## src/rtl/gain_slew_limiter_if.sv

```systemverilog
// Gain limiter bus: control-code/tick/mute inputs toward the limiter, gain and status back.
// The limiter has no backpressure: the code and tick strobes are one-cycle
// pulses that the slave always accepts; mult_o/settled_o are plain registered levels.
interface gain_slew_limiter_if #(
  parameter int MULT_W = 9,
  parameter int KNOB_W = 12
);
  logic [KNOB_W-1:0]        knob_i;
  logic                     knob_valid_i;
  logic                     sample_tick_i;
  logic                     mute_i;
  logic signed [MULT_W-1:0] mult_o;
  logic                     settled_o;
  logic [1:0]               state_o;

  modport master (
    output knob_i, knob_valid_i, sample_tick_i, mute_i,
    input  mult_o, settled_o, state_o
  );

  modport slave (
    input  knob_i, knob_valid_i, sample_tick_i, mute_i,
    output mult_o, settled_o, state_o
  );
endinterface

```

## src/rtl/gain_slew_limiter.sv

```systemverilog
// Slew-limited gain control: turns a raw control code into a multiplier that
// ramps toward its target by at most STEP per audio sample tick, with a
// hysteresis dead band on the input code and a mute that ramps down to zero.
// The code register and mute are registered, so every input change takes effect from the
// following cycle and state/settled can be registered from next-cycle values.
module gain_slew_limiter #(
  parameter int MULT_W = 9,
  parameter int KNOB_W = 12,
  parameter int STEP   = 4,
  parameter int HYST   = 2
) (
  input  logic             clk_i,
  input  logic             rst_n_i,
  gain_slew_limiter_if.slave bus
);
  localparam int VW    = MULT_W - 1;
  localparam int SHIFT = KNOB_W - VW;

  // state_o encoding
  localparam logic [1:0] IDLE = 2'd0;
  localparam logic [1:0] UP   = 2'd1;
  localparam logic [1:0] DOWN = 2'd2;

  logic [VW-1:0]     scaled;
  logic [VW-1:0]     knob_diff;
  logic [VW-1:0]     knob_q;
  logic [VW-1:0]     knob_nx;
  logic [VW-1:0]     target;
  logic [VW-1:0]     target_nx;
  logic              mute_q;
  logic [MULT_W-1:0] mult_q;
  logic [MULT_W-1:0] mult_nx;
  logic [MULT_W:0]   step_w;
  logic [MULT_W:0]   tgt_w;
  logic [MULT_W:0]   up_sum;
  logic [MULT_W:0]   dn_lim;
  logic [1:0]        state_q;
  logic [1:0]        state_nx;
  logic              settled_q;

  // Input code scaling and hysteresis: accept a new code only if it moves more than HYST.
  always_comb begin
    scaled    = VW'(bus.knob_i >> SHIFT);
    knob_diff = (scaled >= knob_q) ? (scaled - knob_q) : (knob_q - scaled);
    knob_nx   = knob_q;
    if (bus.knob_valid_i && (knob_diff > VW'(HYST))) begin
      knob_nx = scaled;
    end
    target    = mute_q ? '0 : knob_q;
    target_nx = bus.mute_i ? '0 : knob_nx;
  end

  // Ramp step: sums are one bit wider than mult so they can never wrap,
  // and "mult - STEP < target" is tested as "mult < target + STEP".
  always_comb begin
    step_w  = (MULT_W+1)'(STEP);
    tgt_w   = (MULT_W+1)'(target);
    up_sum  = {1'b0, mult_q} + step_w;
    dn_lim  = tgt_w + step_w;
    mult_nx = mult_q;
    if (bus.sample_tick_i) begin
      case (state_q)
        UP:      mult_nx = (up_sum > tgt_w) ? MULT_W'(target) : up_sum[MULT_W-1:0];
        DOWN:    mult_nx = ({1'b0, mult_q} < dn_lim) ? MULT_W'(target)
                                                     : (mult_q - MULT_W'(STEP));
        default: mult_nx = mult_q;
      endcase
    end
  end

  // Next direction, computed from the values all registers will hold next cycle.
  always_comb begin
    state_nx = IDLE;
    if (mult_nx < {1'b0, target_nx}) begin
      state_nx = UP;
    end else if (mult_nx > {1'b0, target_nx}) begin
      state_nx = DOWN;
    end
  end

  // State registers; reset lands on zero gain, zero code register, settled.
  always_ff @(posedge clk_i or negedge rst_n_i) begin
    if (!rst_n_i) begin
      knob_q    <= '0;
      mute_q    <= 1'b0;
      mult_q    <= '0;
      state_q   <= IDLE;
      settled_q <= 1'b1;
    end else begin
      knob_q    <= knob_nx;
      mute_q    <= bus.mute_i;
      mult_q    <= mult_nx;
      state_q   <= state_nx;
      settled_q <= (state_nx == IDLE);
    end
  end

  assign bus.mult_o    = mult_q;
  assign bus.settled_o = settled_q;
  assign bus.state_o   = state_q;
endmodule

```

## src/flat_wrapper.sv

```systemverilog
// flat-port wrapper written by rule: the top's interface ports become plain ports
module gain_slew_limiter_flat 
#(
  parameter int MULT_W = 9,
  parameter int KNOB_W = 12,
  parameter int STEP   = 4,
  parameter int HYST   = 2
)
  (clk_i, rst_n_i, bus_knob_i, bus_knob_valid_i, bus_sample_tick_i, bus_mute_i, bus_mult_o, bus_settled_o, bus_state_o);
  gain_slew_limiter_if #(.MULT_W(MULT_W), .KNOB_W(KNOB_W)) bus_i ();
  input  logic clk_i;
  input  logic rst_n_i;
  input wire logic [$bits(bus_i.knob_i)-1:0] bus_knob_i;
  input wire logic [$bits(bus_i.knob_valid_i)-1:0] bus_knob_valid_i;
  input wire logic [$bits(bus_i.sample_tick_i)-1:0] bus_sample_tick_i;
  input wire logic [$bits(bus_i.mute_i)-1:0] bus_mute_i;
  output wire logic [$bits(bus_i.mult_o)-1:0] bus_mult_o;
  output wire logic [$bits(bus_i.settled_o)-1:0] bus_settled_o;
  output wire logic [$bits(bus_i.state_o)-1:0] bus_state_o;
  assign bus_i.knob_i = bus_knob_i;
  assign bus_i.knob_valid_i = bus_knob_valid_i;
  assign bus_i.sample_tick_i = bus_sample_tick_i;
  assign bus_i.mute_i = bus_mute_i;
  assign bus_mult_o = bus_i.mult_o;
  assign bus_settled_o = bus_i.settled_o;
  assign bus_state_o = bus_i.state_o;
  gain_slew_limiter #(.MULT_W(MULT_W), .KNOB_W(KNOB_W), .STEP(STEP), .HYST(HYST)) u_core (.clk_i(clk_i), .rst_n_i(rst_n_i), .bus(bus_i));
endmodule
```

## config.mk

```make
export PLATFORM = ihp-sg13g2
export DESIGN_NAME = gain_slew_limiter_flat
export DESIGN_NICKNAME = d
export VERILOG_FILES = /design/src/rtl/gain_slew_limiter_if.sv /design/src/rtl/gain_slew_limiter.sv /design/src/flat_wrapper.sv
export SDC_FILE = /design/constraint.sdc
export NUM_CORES = 1
export LEC_CHECK = 0
export ABC_AREA = 1
export BUFFER_PORTS_ARGS = -buffer_cell sg13g2_buf_2
export CAP_MARGIN = 15
export CORE_MARGIN = 22
export CORE_UTILIZATION = 54
export DETAILED_ROUTE_END_ITERATION = 16
export PLACE_DENSITY = 0.7
export SLEW_MARGIN = 20
export SYNTH_ARGS = -nofsm -noshare
export SYNTH_HDL_FRONTEND = slang
export SYNTH_SLANG_ARGS = --single-unit
```

## constraint.sdc

```tcl
create_clock -name clk_i -period 4.7 [get_ports clk_i]
set_input_delay 0.94 -clock clk_i [delete_from_list [all_inputs] [get_ports clk_i]]
set_output_delay 0.94 -clock clk_i [all_outputs]
set_load 0.01 [all_outputs]
```

# After elaboration in Yosys (flattened, before gate mapping)
# Cells that the tools add are included.
[word_totals]
ff_bits = 21
inputBits = 17
out_inout_bits = 12
word_cells = 30
[op_classes]
addsub = 5
n_lt_le_gt_ge = 6
eq_ne = 2
n_mux = 10
reduce_logical = 2
[ops]
columns = ["operator", "count"]
rows = [
  ["$mux W8", 4],
  ["$mux W9", 3],
  ["$pmux W9 S2", 1],
  ["$sub A8 B8 Y8", 2],
  ["$add A9 B3 Y10 const B", 1],
  ["$gt A10 B8 Y1", 1],
  ["$lt A9 B10 Y1", 1],
  ["$add A8 B3 Y9 const B", 1],
  ["$gt A9 B8 Y1", 1],
  ["$lt A9 B8 Y1", 1],
  ["$sub A9 B3 Y9 const B", 1],
  ["$ge A8 B8 Y1", 1],
  ["$gt A8 B2 Y1 const B", 1],
  ["$mux W2", 2],
  ["$eq A2 B1 Y1 const B", 1],
  ["$eq A2 B2 Y1 const B", 1],
  ["$logic_not A2 Y1", 1],
  ["$logic_and A1 B1 Y1", 1],
]

# Longest topological paths before layout
# Gate-level depths: netlist of run 1.
[depth]
depth_word = 10
ltp_mapped = 29

# Worst setup path before layout of run 1
# No wires, ideal clock.
[synth_timing]
kind = "input port to flip-flop"
start = "in bus_knob_i[7]"
end = "reg u_core.state_q[0], in the netlist u_core.bus.state_o[0]"
setup_time_ns = 0.117
arrival_time_ns = 2.660
t_required_ns = 4.583
setup_slack_ns = 1.923
path_stages = 23
cell_sequence = "xor2_1 > nor2_1 > nand2_1 > nand2_2 > nand2_2 > nand3_1 > nand2_2 > nand2_2 > nand2_1 > nand2_1 > xnor2_1 > nor2_2 > nand2_2 > nor2b_2 > nand3_1 > buf_4 > nand3_1 > nand3_1 > nand2_1 > nand2_1 > nor3_2 > nand3_1 > and2_1"
[synth_via]
elab_chain_cells = 8
elab_cells_between_ends = 10
classes_between = "add/sub: 2; order compare: 3; mux: 4; reduce/logical: 1"
[synth_rtl]
columns = ["item", "line_no", "text"]
rows = [
  ["start, declared", "flat_wrapper.sv:13", "input wire logic [$bits(bus_i.knob_i)-1:0] bus_knob_i;"],
  ["$sub A8 B8 Y8 / $ge A8 B8 Y1 (equally long branches)", "gain_slew_limiter.sv:44", "knob_diff = (scaled >= knob_q) ? (scaled - knob_q) : (knob_q - scaled);"],
  ["$mux W8", "gain_slew_limiter.sv:44", ""],
  ["$gt A8 B2 Y1", "gain_slew_limiter.sv:46", "if (bus.knob_valid_i && (knob_diff > VW'(HYST))) begin"],
  ["$logic_and A1 B1 Y1", "gain_slew_limiter.sv:46", ""],
  ["$mux W8 *", "gain_slew_limiter.sv:46", ""],
  ["$mux W8 *", "gain_slew_limiter.sv:50", "target_nx = bus.mute_i ? '0 : knob_nx;"],
  ["$lt A9 B8 Y1 *", "gain_slew_limiter.sv:74", "if (mult_nx < {1'b0, target_nx}) begin"],
  ["$mux W2 *", "gain_slew_limiter.sv:74", ""],
  ["via u_core.state_nx[0]", "gain_slew_limiter.sv:38", "logic [1:0] state_nx;"],
  ["end signal, assigned", "gain_slew_limiter.sv:93", "state_q <= state_nx;"],
  ["end, declared", "gain_slew_limiter.sv:37", "logic [1:0] state_q;"],
]
# Mark *: on every way through the listed nets, which the timed path passes. The rest lies on a longest branch.

# Worst setup path in the final report of run 1
[layout_timing]
start = "in bus_knob_i[6]"
end = "reg u_core.state_q[1], in the netlist u_core.bus.state_o[1]"
[layout_via]
elab_chain_cells = 9
elab_cells_between_ends = 12
classes_between = "add/sub: 2; order compare: 4; mux: 5; reduce/logical: 1"
[layout_rtl]
columns = ["item", "line_no", "text"]
rows = [
  ["$sub A8 B8 Y8 / $ge A8 B8 Y1 (equally long branches)", "gain_slew_limiter.sv:44", ""],
  ["$mux W8 *", "gain_slew_limiter.sv:44", ""],
  ["$gt A8 B2 Y1 *", "gain_slew_limiter.sv:46", ""],
  ["$logic_and A1 B1 Y1 *", "gain_slew_limiter.sv:46", ""],
  ["$mux W8 *", "gain_slew_limiter.sv:46", ""],
  ["via u_core.knob_nx[1]", "gain_slew_limiter.sv:27", "logic [VW-1:0] knob_nx;"],
  ["$mux W8 *", "gain_slew_limiter.sv:50", ""],
  ["$gt A9 B8 Y1", "gain_slew_limiter.sv:76", "end else if (mult_nx > {1'b0, target_nx}) begin"],
  ["$mux W2", "gain_slew_limiter.sv:76", ""],
  ["$mux W2 *", "gain_slew_limiter.sv:74", ""],
  ["via u_core.state_nx[1]", "gain_slew_limiter.sv:38", ""],
]
# Marked as above.

==> run summary, run 1 <==
Status: finished, final reports clean
Antenna diodes: 0
Placed instance area: 4530 sq um
CTS root buffer: buf_4
Routed wire length per instance: 18.8 microns
DPL Wire Length: 7.31 mm
First drt pass iteration count: 4
Total GRT Usage: 6.71%
Post-route setup TNS: 0 ns
Xor-xnor portion of the synthesized cell area: 4.38%
Avg Cell Area, Syn: 10.3 sq um
FF-to-FF Start: u_core.knob_q[3]$_DFF_PN0_
Routed WL: 8.56 mm
Worst setup EP type: register
Boundary pin count: 29
Clk pin slew, worst setup/hold paths: 0.04 ns
Largest family of logic cells by synthesized area: simple AND/OR/NAND/NOR gates
Startpoint Class: primary input
Via count: 2,577
DR WL Metal3: 3.94 mm
Placer Congestion: 0.489
# Max-Cap Violations: 0
CP max stage cell: nand3_1
Total gr overflow: 0
CP Max Fanout: 7
P_leak: 206 nW
Hold Path Class: reg -> reg
TritonCTS buffer count: 5
Row count: 23
Mapped Area: 4310 sq um
Crit share post-route: 72.2%
Fmax: 0.295 GHz
Seq cells post-synth: 21
Post-DR vias/cell: 5.65
Postcts setup bufs: 0
Largest net degree at the start of global routing: 9
Area growth syn-to-layout: 7.24%
Longest Clk Path Bufs: 2
Initial antenna violation count: 0
Clk sinks: 21
Slew Viols, Final: 0
Synth Net Count: 436
Final setup fails: 0
First-pass GRT wire length: 14.2 mm
Reg2Reg Depth: 26
Sequential fraction of the synthesis area: 23.9%
Synth Instances: 419
Core ar.: 7720 sq um
Tap cell count: 0
Max-fanout violation count: 0
Post-synthesis mux area share: 0%
Die W: 133 microns
Worst Hold Path Cells: 2
Worst Skew: 0.00240 ns
Post-CTS Hold Buffers: 0
Crit-path max cell delay: 0.24 ns
Final ANT Viol Nets: 0
RSZ-0062 raised after global routing: false
# DRC: 0
Initial drt markers: 107
Height of the chip: 133 microns
Die Area: 17,800 sq um
Data arrival, critical path: 3.46 ns
Fillcell total: 481
Worst slew pin tran: 0.310 ns
Hold slack: 0.348 ns
Worst R2R End: u_core.bus.state_o[1]$_DFF_PN0_
Synth warn: 1
R2r setup slk: 1.87 ns
Hold Fails Final Rpt: 0
P per Cell Area: 226 nW/um^2
Total power: 1.05 mW
Vias in the first global route: 2,526
Nets: 472
Min Tclk post-route: 3.39 ns
CTS H-tree depth: 2
CTS resizes: 0
Hold Path Origin: u_core.knob_q[2]$_DFF_PN0_
Post-synthesis compound-gate area fraction: 13.1%
Clock Latency Late Sink: 0.19 ns
Worst setup path startpoint: bus_knob_i[6]
Metal4 wire len: 169 microns
Metal2 wire length: 4.45 mm
Worst vdd ir: 0.00232 V
Hold Path End: u_core.knob_q[2]$_DFF_PN0_
Post-synthesis cell type count: 26
Starting Density: 55.8%
Most used cell, CP: nand2_1
Share of cells above drive strength 1: 12.7%
CTS tree: done
Buffers on Ports: 24
Slew headroom: 87.6%
Critical path data required time: 4.77 ns
Final instance area: 4620 sq um
WS Path Type: in -> reg
Simple-gate area share of the yosys netlist: 49.1%
[worst max-delay path by stage]
stage / to / slack (ns) / cells past startpoint
global placement: u_core.bus.state_o[1]$_DFF_PN0_ / 1.14 / 29
CTS: u_core.bus.state_o[1]$_DFF_PN0_ / 1.29 / 29
global route: u_core.bus.state_o[1]$_DFF_PN0_ / 0.93 / 29
detailed placement: u_core.bus.state_o[1]$_DFF_PN0_ / 1.10 / 29
finish: u_core.bus.state_o[1]$_DFF_PN0_ / 1.31 / 29
floorplan: u_core.bus.state_o[0]$_DFF_PN0_ / 1.92 / 23
[cell usage in the layout, fill, tap and decap left out, types with 2 or more instances in the layout]
cell and count:
nor3_1 3, nand4_1 2, buf_2 24, o21ai_1 29
xnor2_1 10, nor2b_2 2, a21o_1 2, nor2b_1 3
nand2_2 16, buf_4 5, xor2_1 3, nor2_1 47
nand2_1 112, dfrbpq_1 21, nand2b_2 3, nand3_1 53
a21oi_1 28, buf_1 11, a22oi_1 2, nor2_2 3
nand2b_1 7, inv_2 4, inv_1 60, and2_1 4
[through the flow]
stage / cells / worst slack (ns) / util, %
3_3_place_gp: 448 / 1.14 / 58.7
6_report: 456 / 1.31 / 59.9
3_5_place_dp: 448 / 1.10 / 58.7
2_1_floorplan: 419 / 1.92 / -
5_1_grt: 456 / 0.926 / 59.9
4_1_cts: 456 / 1.29 / 59.9
[flip-flops by register name (all words and copies together) (netlist names)]
name,count
u_core.bus.mult_o,9
u_core.knob_q,8
u_core.bus.settled_o,1
u_core.bus.state_o,2
u_core.mute_q,1
[power by group]
part / total, mW / internal, mW / switching [mW]
Sequential: 0.360 / 0.319 / 0.0408
Combinational: 0.604 / 0.230 / 0.373
Clock: 0.0823 / 0.0411 / 0.0410
Total: 1.05 / 0.590 / 0.455
[cells by family (layout without fill, tap and decap cells)]
logic type / count (synthesis) / count (layout)
buffers and inverters: 67 / 104
and+or+nand+nor: 257 / 257
DFF: 21 / 21
xor gates and xnor gates: 13 / 13
AOI/OAI and AO/OA: 61 / 61
[cell usage after synthesis, drive strengths merged]
cell type    n  area share, %
and2         4           0.84
nand2      128             23
o21ai       29            6.1
a22oi        2           0.50
nor2        50            8.7
nand3       53             11
nand3b       1           0.29
nor2b        5            1.2
nand2b      10            2.5
dfrbpq      21             24
xnor2       10            3.4
nor3         4            1.0
xor2         3            1.0
nand4        2           0.51
a21oi       28            5.9
inv         61            7.9
buf          6            1.7
a21o         2           0.59
[layout make-up]
type                       count  area [sq um]  share of cell area, %
clock buffer                   5          72.6                   1.57
timing repair buffer          35           298                   6.44
sequential                    21          1030                   22.3
inverter                      61           339                   7.34
multi-input combinational    331          2870                   62.0
clock inverter                 3          16.3                  0.353
[worst max-delay path, delay by kind of cell]
kind	cells	cell delay (ns)
AO/OA/AOI/OAI	1	0.05
buffers and inverters	4	0.47
AND/OR/NAND/NOR	24	2.00
[layer usage]
layer	GRT usage, %	share of wire [%]
Metal3	11.3	46
Metal2	16.1	52
Metal5	0	0
Metal4	0	2.0
Note: power is estimated with default switching activity, not from simulation.
==> run 2: changes to the inputs <==
==> constraint.sdc (replaced) <==
create_clock -name clk_i -period 3.5 [get_ports clk_i]
set_input_delay 0.7 -clock clk_i [delete_from_list [all_inputs] [get_ports clk_i]]
set_output_delay 0.7 -clock clk_i [all_outputs]
set_load 0.01 [all_outputs]
==> run summary, run 2 (synthesized netlist as in run 1, its figures left out) <==
Status: finished, final reports clean
Total gr overflow: 0
Total power: 1.41 mW
R2r setup slk: 0.80 ns
Core ar.: 7720 sq um
Routed WL: 8.62 mm
Critical path data required time: 3.57 ns
Worst Skew: 0.00264 ns
Logic gate share of total power: 57.8%
Most common cell after layout, fill and taps aside: nand2_1
Metal2 wire length: 4.50 mm
Hold Path Class: reg -> reg
Max-fanout violation count: 0
Height of the chip: 133 microns
Highest routed metal layer: Metal5
WS Path Type: in -> reg
DPL Wire Length: 7.40 mm
Final ANT Viol Nets: 0
Critical Path Sink: u_core.bus.state_o[1]$_DFF_PN0_
Final Util: 60.0%
Antenna diodes: 0
Starting Density: 55.8%
RSZ-0062 raised after global routing: false
Worst slew pin tran: 0.311 ns
P_leak: 206 nW
Longest Clk Path Bufs: 2
Worst vdd ir: 0.00797 V
Boundary pin count: 29
# Max-Cap Violations: 0
Via count: 2,593
Power Internal: 793 uW
Die Area: 17,800 sq um
DR WL Metal3: 3.91 mm
Worst setup EP type: register
Sw frac: 43.6%
Most used cell, CP: nand2_2
Placer Congestion: 0.489
Metal4 wire len: 202 microns
Clk network pwr share: 7.8%
Most frequent cells in the layout: nand2_1 (112), inv_1 (60), nand3_1 (53)
Post-route setup TNS: 0 ns
Clock Latency Late Sink: 0.19 ns
Die W: 133 microns
Vias in the first global route: 2,589
CTS root buffer: buf_4
FF-to-FF Start: u_core.knob_q[3]$_DFF_PN0_
Clk pin slew, worst setup/hold paths: 0.04 ns
Data arrival, critical path: 3.05 ns
Crit share post-route: 85.2%
CTS tree: done
Nets: 473
First drt pass iteration count: 4
Startpoint Class: primary input
# DRC: 0
Fmax: 0.335 GHz
Initial drt markers: 89
Final setup fails: 0
First-pass GRT wire length: 14.9 mm
Slew Viols, Final: 0
Worst setup path startpoint: bus_knob_i[6]
CTS resizes: 0
Crit-path max cell delay: 0.19 ns
Hold Fails Final Rpt: 0
Min Tclk post-route: 2.98 ns
Initial antenna violation count: 0
Reg power frac: 34.4%
Largest net degree at the start of global routing: 9
P per Cell Area: 304 nW/um^2
CP max stage cell: nor2b_1
Clk sinks: 21
Share of cells above drive strength 1: 12.9%
CP Max Fanout: 8
Buffers on Ports: 24
Row count: 23
NetSw: 614 uW
Slew headroom: 87.6%
Post-CTS Hold Buffers: 0
Routed wire length per instance: 18.9 microns
Placed cells: 449
Max reg flops: 9
Area growth syn-to-layout: 7.45%
Postcts setup bufs: 0
Post-DR vias/cell: 5.67
Finished Layout Cells: 457
TritonCTS buffer count: 5
Total GRT Usage: 7.01%
Worst R2R End: u_core.bus.state_o[1]$_DFF_PN0_
CTS H-tree depth: 2
Reg2Reg Depth: 24
Tap cell count: 0
## run 2: changes by cell type in the layout (fill, tap and decap cells not counted), sizes merged
cell	change
buf	+1
## run 2: layout make-up
type                            instances  area (sq um)
Clock buffer                            5          72.6
Inverter                               61           339
Sequential cell                        21          1030
Clock inverter                          3          16.3
Fill cell                             478          3090
Multi-Input combinational cell        331          2870
Timing Repair Buffer                   36           307
## run 2: routing by layer
layer / vias up / global-route usage (%)
Metal1: 1421 / -
Metal2: 1120 / 16.9
Metal3: 50 / 11.8
Metal4: 2 / 0
Metal5: - / 0
## run 2: critical path, delay by kind of cell
family | cells | cell delay, ns
AOI/OAI and AO/OA | 1 | 0.05
xor gates and xnor gates | 1 | 0.09
and+or+nand+nor | 20 | 1.70
buffers and inverters | 5 | 0.51
## run 2: power groups by stage
stage	clock network (mW)	registers (mW)	logic, mW
6_report	0.110	0.484	0.814
5_1_grt	0.124	0.491	0.927
4_1_cts	0.114	0.484	0.814
3_5_place_dp	0	0.487	0.809
3_3_place_gp	0	0.485	0.794
2_1_floorplan	0	0.485	0.601
## run 2: worst min-delay path by stage
stage | startpoint | end | slack (ns) | depth (start not counted)
floorplan | u_core.knob_q[2]$_DFF_PN0_ | u_core.knob_q[2]$_DFF_PN0_ | 0.30 | 2
global placement | u_core.knob_q[2]$_DFF_PN0_ | u_core.knob_q[2]$_DFF_PN0_ | 0.33 | 2
detailed placement | u_core.knob_q[2]$_DFF_PN0_ | u_core.knob_q[2]$_DFF_PN0_ | 0.33 | 2
CTS | u_core.knob_q[2]$_DFF_PN0_ | u_core.knob_q[2]$_DFF_PN0_ | 0.34 | 2
global route | u_core.knob_q[2]$_DFF_PN0_ | u_core.knob_q[2]$_DFF_PN0_ | 0.37 | 2
finish | u_core.knob_q[2]$_DFF_PN0_ | u_core.knob_q[2]$_DFF_PN0_ | 0.34 | 2
## run 2: per-stage QoR
step | instance area (sq um) | hold slack (ns) | setup WS [ns]
after CTS | 4630 | 0.344 | 0.527
after detailed placement | 4540 | 0.332 | 0.332
final | 4630 | 0.342 | 0.519
after global placement | 4540 | 0.330 | 0.356
after global routing | 4630 | 0.373 | 0.203
after floorplan | 4310 | 0.301 | 0.963
==> run 3: changes to the inputs <==
--- a/config.mk
+++ b/config.mk
@@ -11,6 +11,7 @@
 export CORE_MARGIN = 22
 export CORE_UTILIZATION = 54
 export DETAILED_ROUTE_END_ITERATION = 16
+export MAX_ROUTING_LAYER = Metal4
 export PLACE_DENSITY = 0.7
 export SLEW_MARGIN = 20
 export SYNTH_ARGS = -nofsm -noshare
==> constraint.sdc (replaced) <==
create_clock -name clk_i -period 3.5 [get_ports clk_i]
set_input_delay 0.525 -clock clk_i [delete_from_list [all_inputs] [get_ports clk_i]]
set_output_delay 0.525 -clock clk_i [all_outputs]
set_load 0.02 [all_outputs]
==> run summary, run 3 (synthesized netlist as in run 1, its figures left out) <==
Clk sinks: 21
Final ANT Viol Nets: 0
Share of cells above drive strength 1: 12.7%
Post-route setup TNS: 0 ns
Reg2Reg Depth: 26
Final setup fails: 0
Routed wire length per instance: 18.6 microns
Hold Path Class: reg -> reg
Most frequent cells in the layout: nand2_1 (112), inv_1 (60), nand3_1 (53)
Most common cell after layout, fill and taps aside: nand2_1
Total gr overflow: 0
# DRC: 0
CP Max Fanout: 6
Vias in the first global route: 2,614
Clock Latency Late Sink: 0.19 ns
Largest net degree at the start of global routing: 9
TritonCTS buffer count: 5
R2r setup slk: 0.76 ns
Hold Fails Final Rpt: 0
Number of buffers and inverters on the critical path: 5
Final setup margin: 0.648 ns
Fmax: 0.351 GHz
Crit share post-route: 81.5%
Height of the chip: 133 microns
Initial drt markers: 81
Die W: 133 microns
Boundary pin count: 29
Crit-path max cell delay: 0.18 ns
Max reg flops: 9
Fillcell total: 506
Tap cell count: 0
Longest Clk Path Bufs: 2
First-pass GRT wire length: 14.2 mm
RSZ-0062 raised after global routing: false
Row count: 23
Finished Layout Cells: 457
Final instance area: 4630 sq um
Worst R2R End: u_core.bus.state_o[0]$_DFF_PN0_
Placed instance area: 4540 sq um
Worst slew pin tran: 0.330 ns
Data arrival, critical path: 2.93 ns
Worst setup EP type: register
Initial antenna violation count: 0
Total power: 1.42 mW
FF-to-FF Start: u_core.knob_q[3]$_DFF_PN0_
DPL Wire Length: 7.30 mm
CP max stage cell: buf_1
Clk pin slew, worst setup/hold paths: 0.04 ns
Total GRT Usage: 9.37%
Hold Path End: u_core.knob_q[2]$_DFF_PN0_
Die Area: 17,800 sq um
Nets: 473
Buffers on Ports: 24
Placed cells: 449
First drt pass iteration count: 4
Worst Skew: 0.00215 ns
P per Cell Area: 307 nW/um^2
# Max-Cap Violations: 0
Pre-CTS setup slack: 0.474 ns
CTS H-tree depth: 2
Min Tclk post-route: 2.85 ns
Post-DR vias/cell: 5.52
CTS resizes: 0
Starting Density: 55.8%
Worst vdd ir: 0.00396 V
Core ar.: 7720 sq um
Slew Viols, Final: 0
Antenna diodes: 0
Postcts setup bufs: 0
Cell family with most CP delay: simple AND/OR/NAND/NOR gates
CTS tree: done
CTS root buffer: buf_4
Via count: 2,522
Startpoint Class: primary input
Slew headroom: 86.8%
Area growth syn-to-layout: 7.41%
P_leak: 199 nW
Status: finished, final reports clean
Placer Congestion: 0.602
Critical path data required time: 3.58 ns
Routed WL: 8.52 mm
Worst Hold Path Cells: 2
Hold Path Origin: u_core.knob_q[2]$_DFF_PN0_
WS Path Type: in -> reg
Post-CTS Hold Buffers: 0
Max-fanout violation count: 0
-- run 3: cell count changes in the layout (fill, tap and decap cells not counted) --
cell / previous run / this run
buf_1: 11 / 12
buf_2: 25 / 24
-- run 3: per-stage QoR --
step	util (%)	hold slack, ns
final	60.0	0.357
after global routing	60.0	0.377
after CTS	60.0	0.352
after detailed placement	58.8	0.339
after global placement	58.8	0.331
after floorplan	-	0.301
-- run 3: report_power, final --
part	switching, mW	internal [mW]	total [mW]
clock	0.0542	0.0552	0.110
combinational	0.521	0.310	0.832
sequential	0.0544	0.428	0.483
-- run 3: per-layer routing --
layer / vias to the layer above / routed length, microns / global-route usage (%)
Metal5: - / 0 / -
Metal4: 0 / 55 / 0
Metal3: 16 / 3980 / 11.5
Metal2: 1085 / 4480 / 15.9
Metal1: 1421 / - / -
-- run 3: worst max-delay path by stage --
| stage | startpoint | end | slack, ns | depth (start not counted) |
|---|---|---|---|---|
| 6_report | bus_knob_i[6] | u_core.bus.state_o[0]$_DFF_PN0_ | 0.65 | 28 |
| 5_1_grt | bus_knob_i[6] | u_core.bus.state_o[1]$_DFF_PN0_ | 0.40 | 28 |
| 4_1_cts | bus_knob_i[6] | u_core.bus.state_o[1]$_DFF_PN0_ | 0.67 | 28 |
| 3_5_place_dp | bus_knob_i[6] | u_core.bus.state_o[0]$_DFF_PN0_ | 0.47 | 28 |
| 3_3_place_gp | bus_knob_i[6] | u_core.bus.state_o[1]$_DFF_PN0_ | 0.52 | 28 |
| 2_1_floorplan | bus_knob_i[7] | u_core.bus.state_o[0]$_DFF_PN0_ | 1.14 | 23 |
-- run 3: cell type report --
cell class,count,area [sq um],share of cell area (%)
Multi-Input combinational cell,331,2870,62.0
Sequential cell,21,1030,22.2
Inverter,61,339,7.33
Timing Repair Buffer,36,305,6.58
Clock buffer,5,72.6,1.57
Clock inverter,3,16.3,0.353
-- run 3: tightest hold or removal path, delay by kind of cell (launching register included) --
kind / cells / cell delay (ns)
flip-flops: 1 / 0.20
AND/OR/NAND/NOR: 2 / 0.12
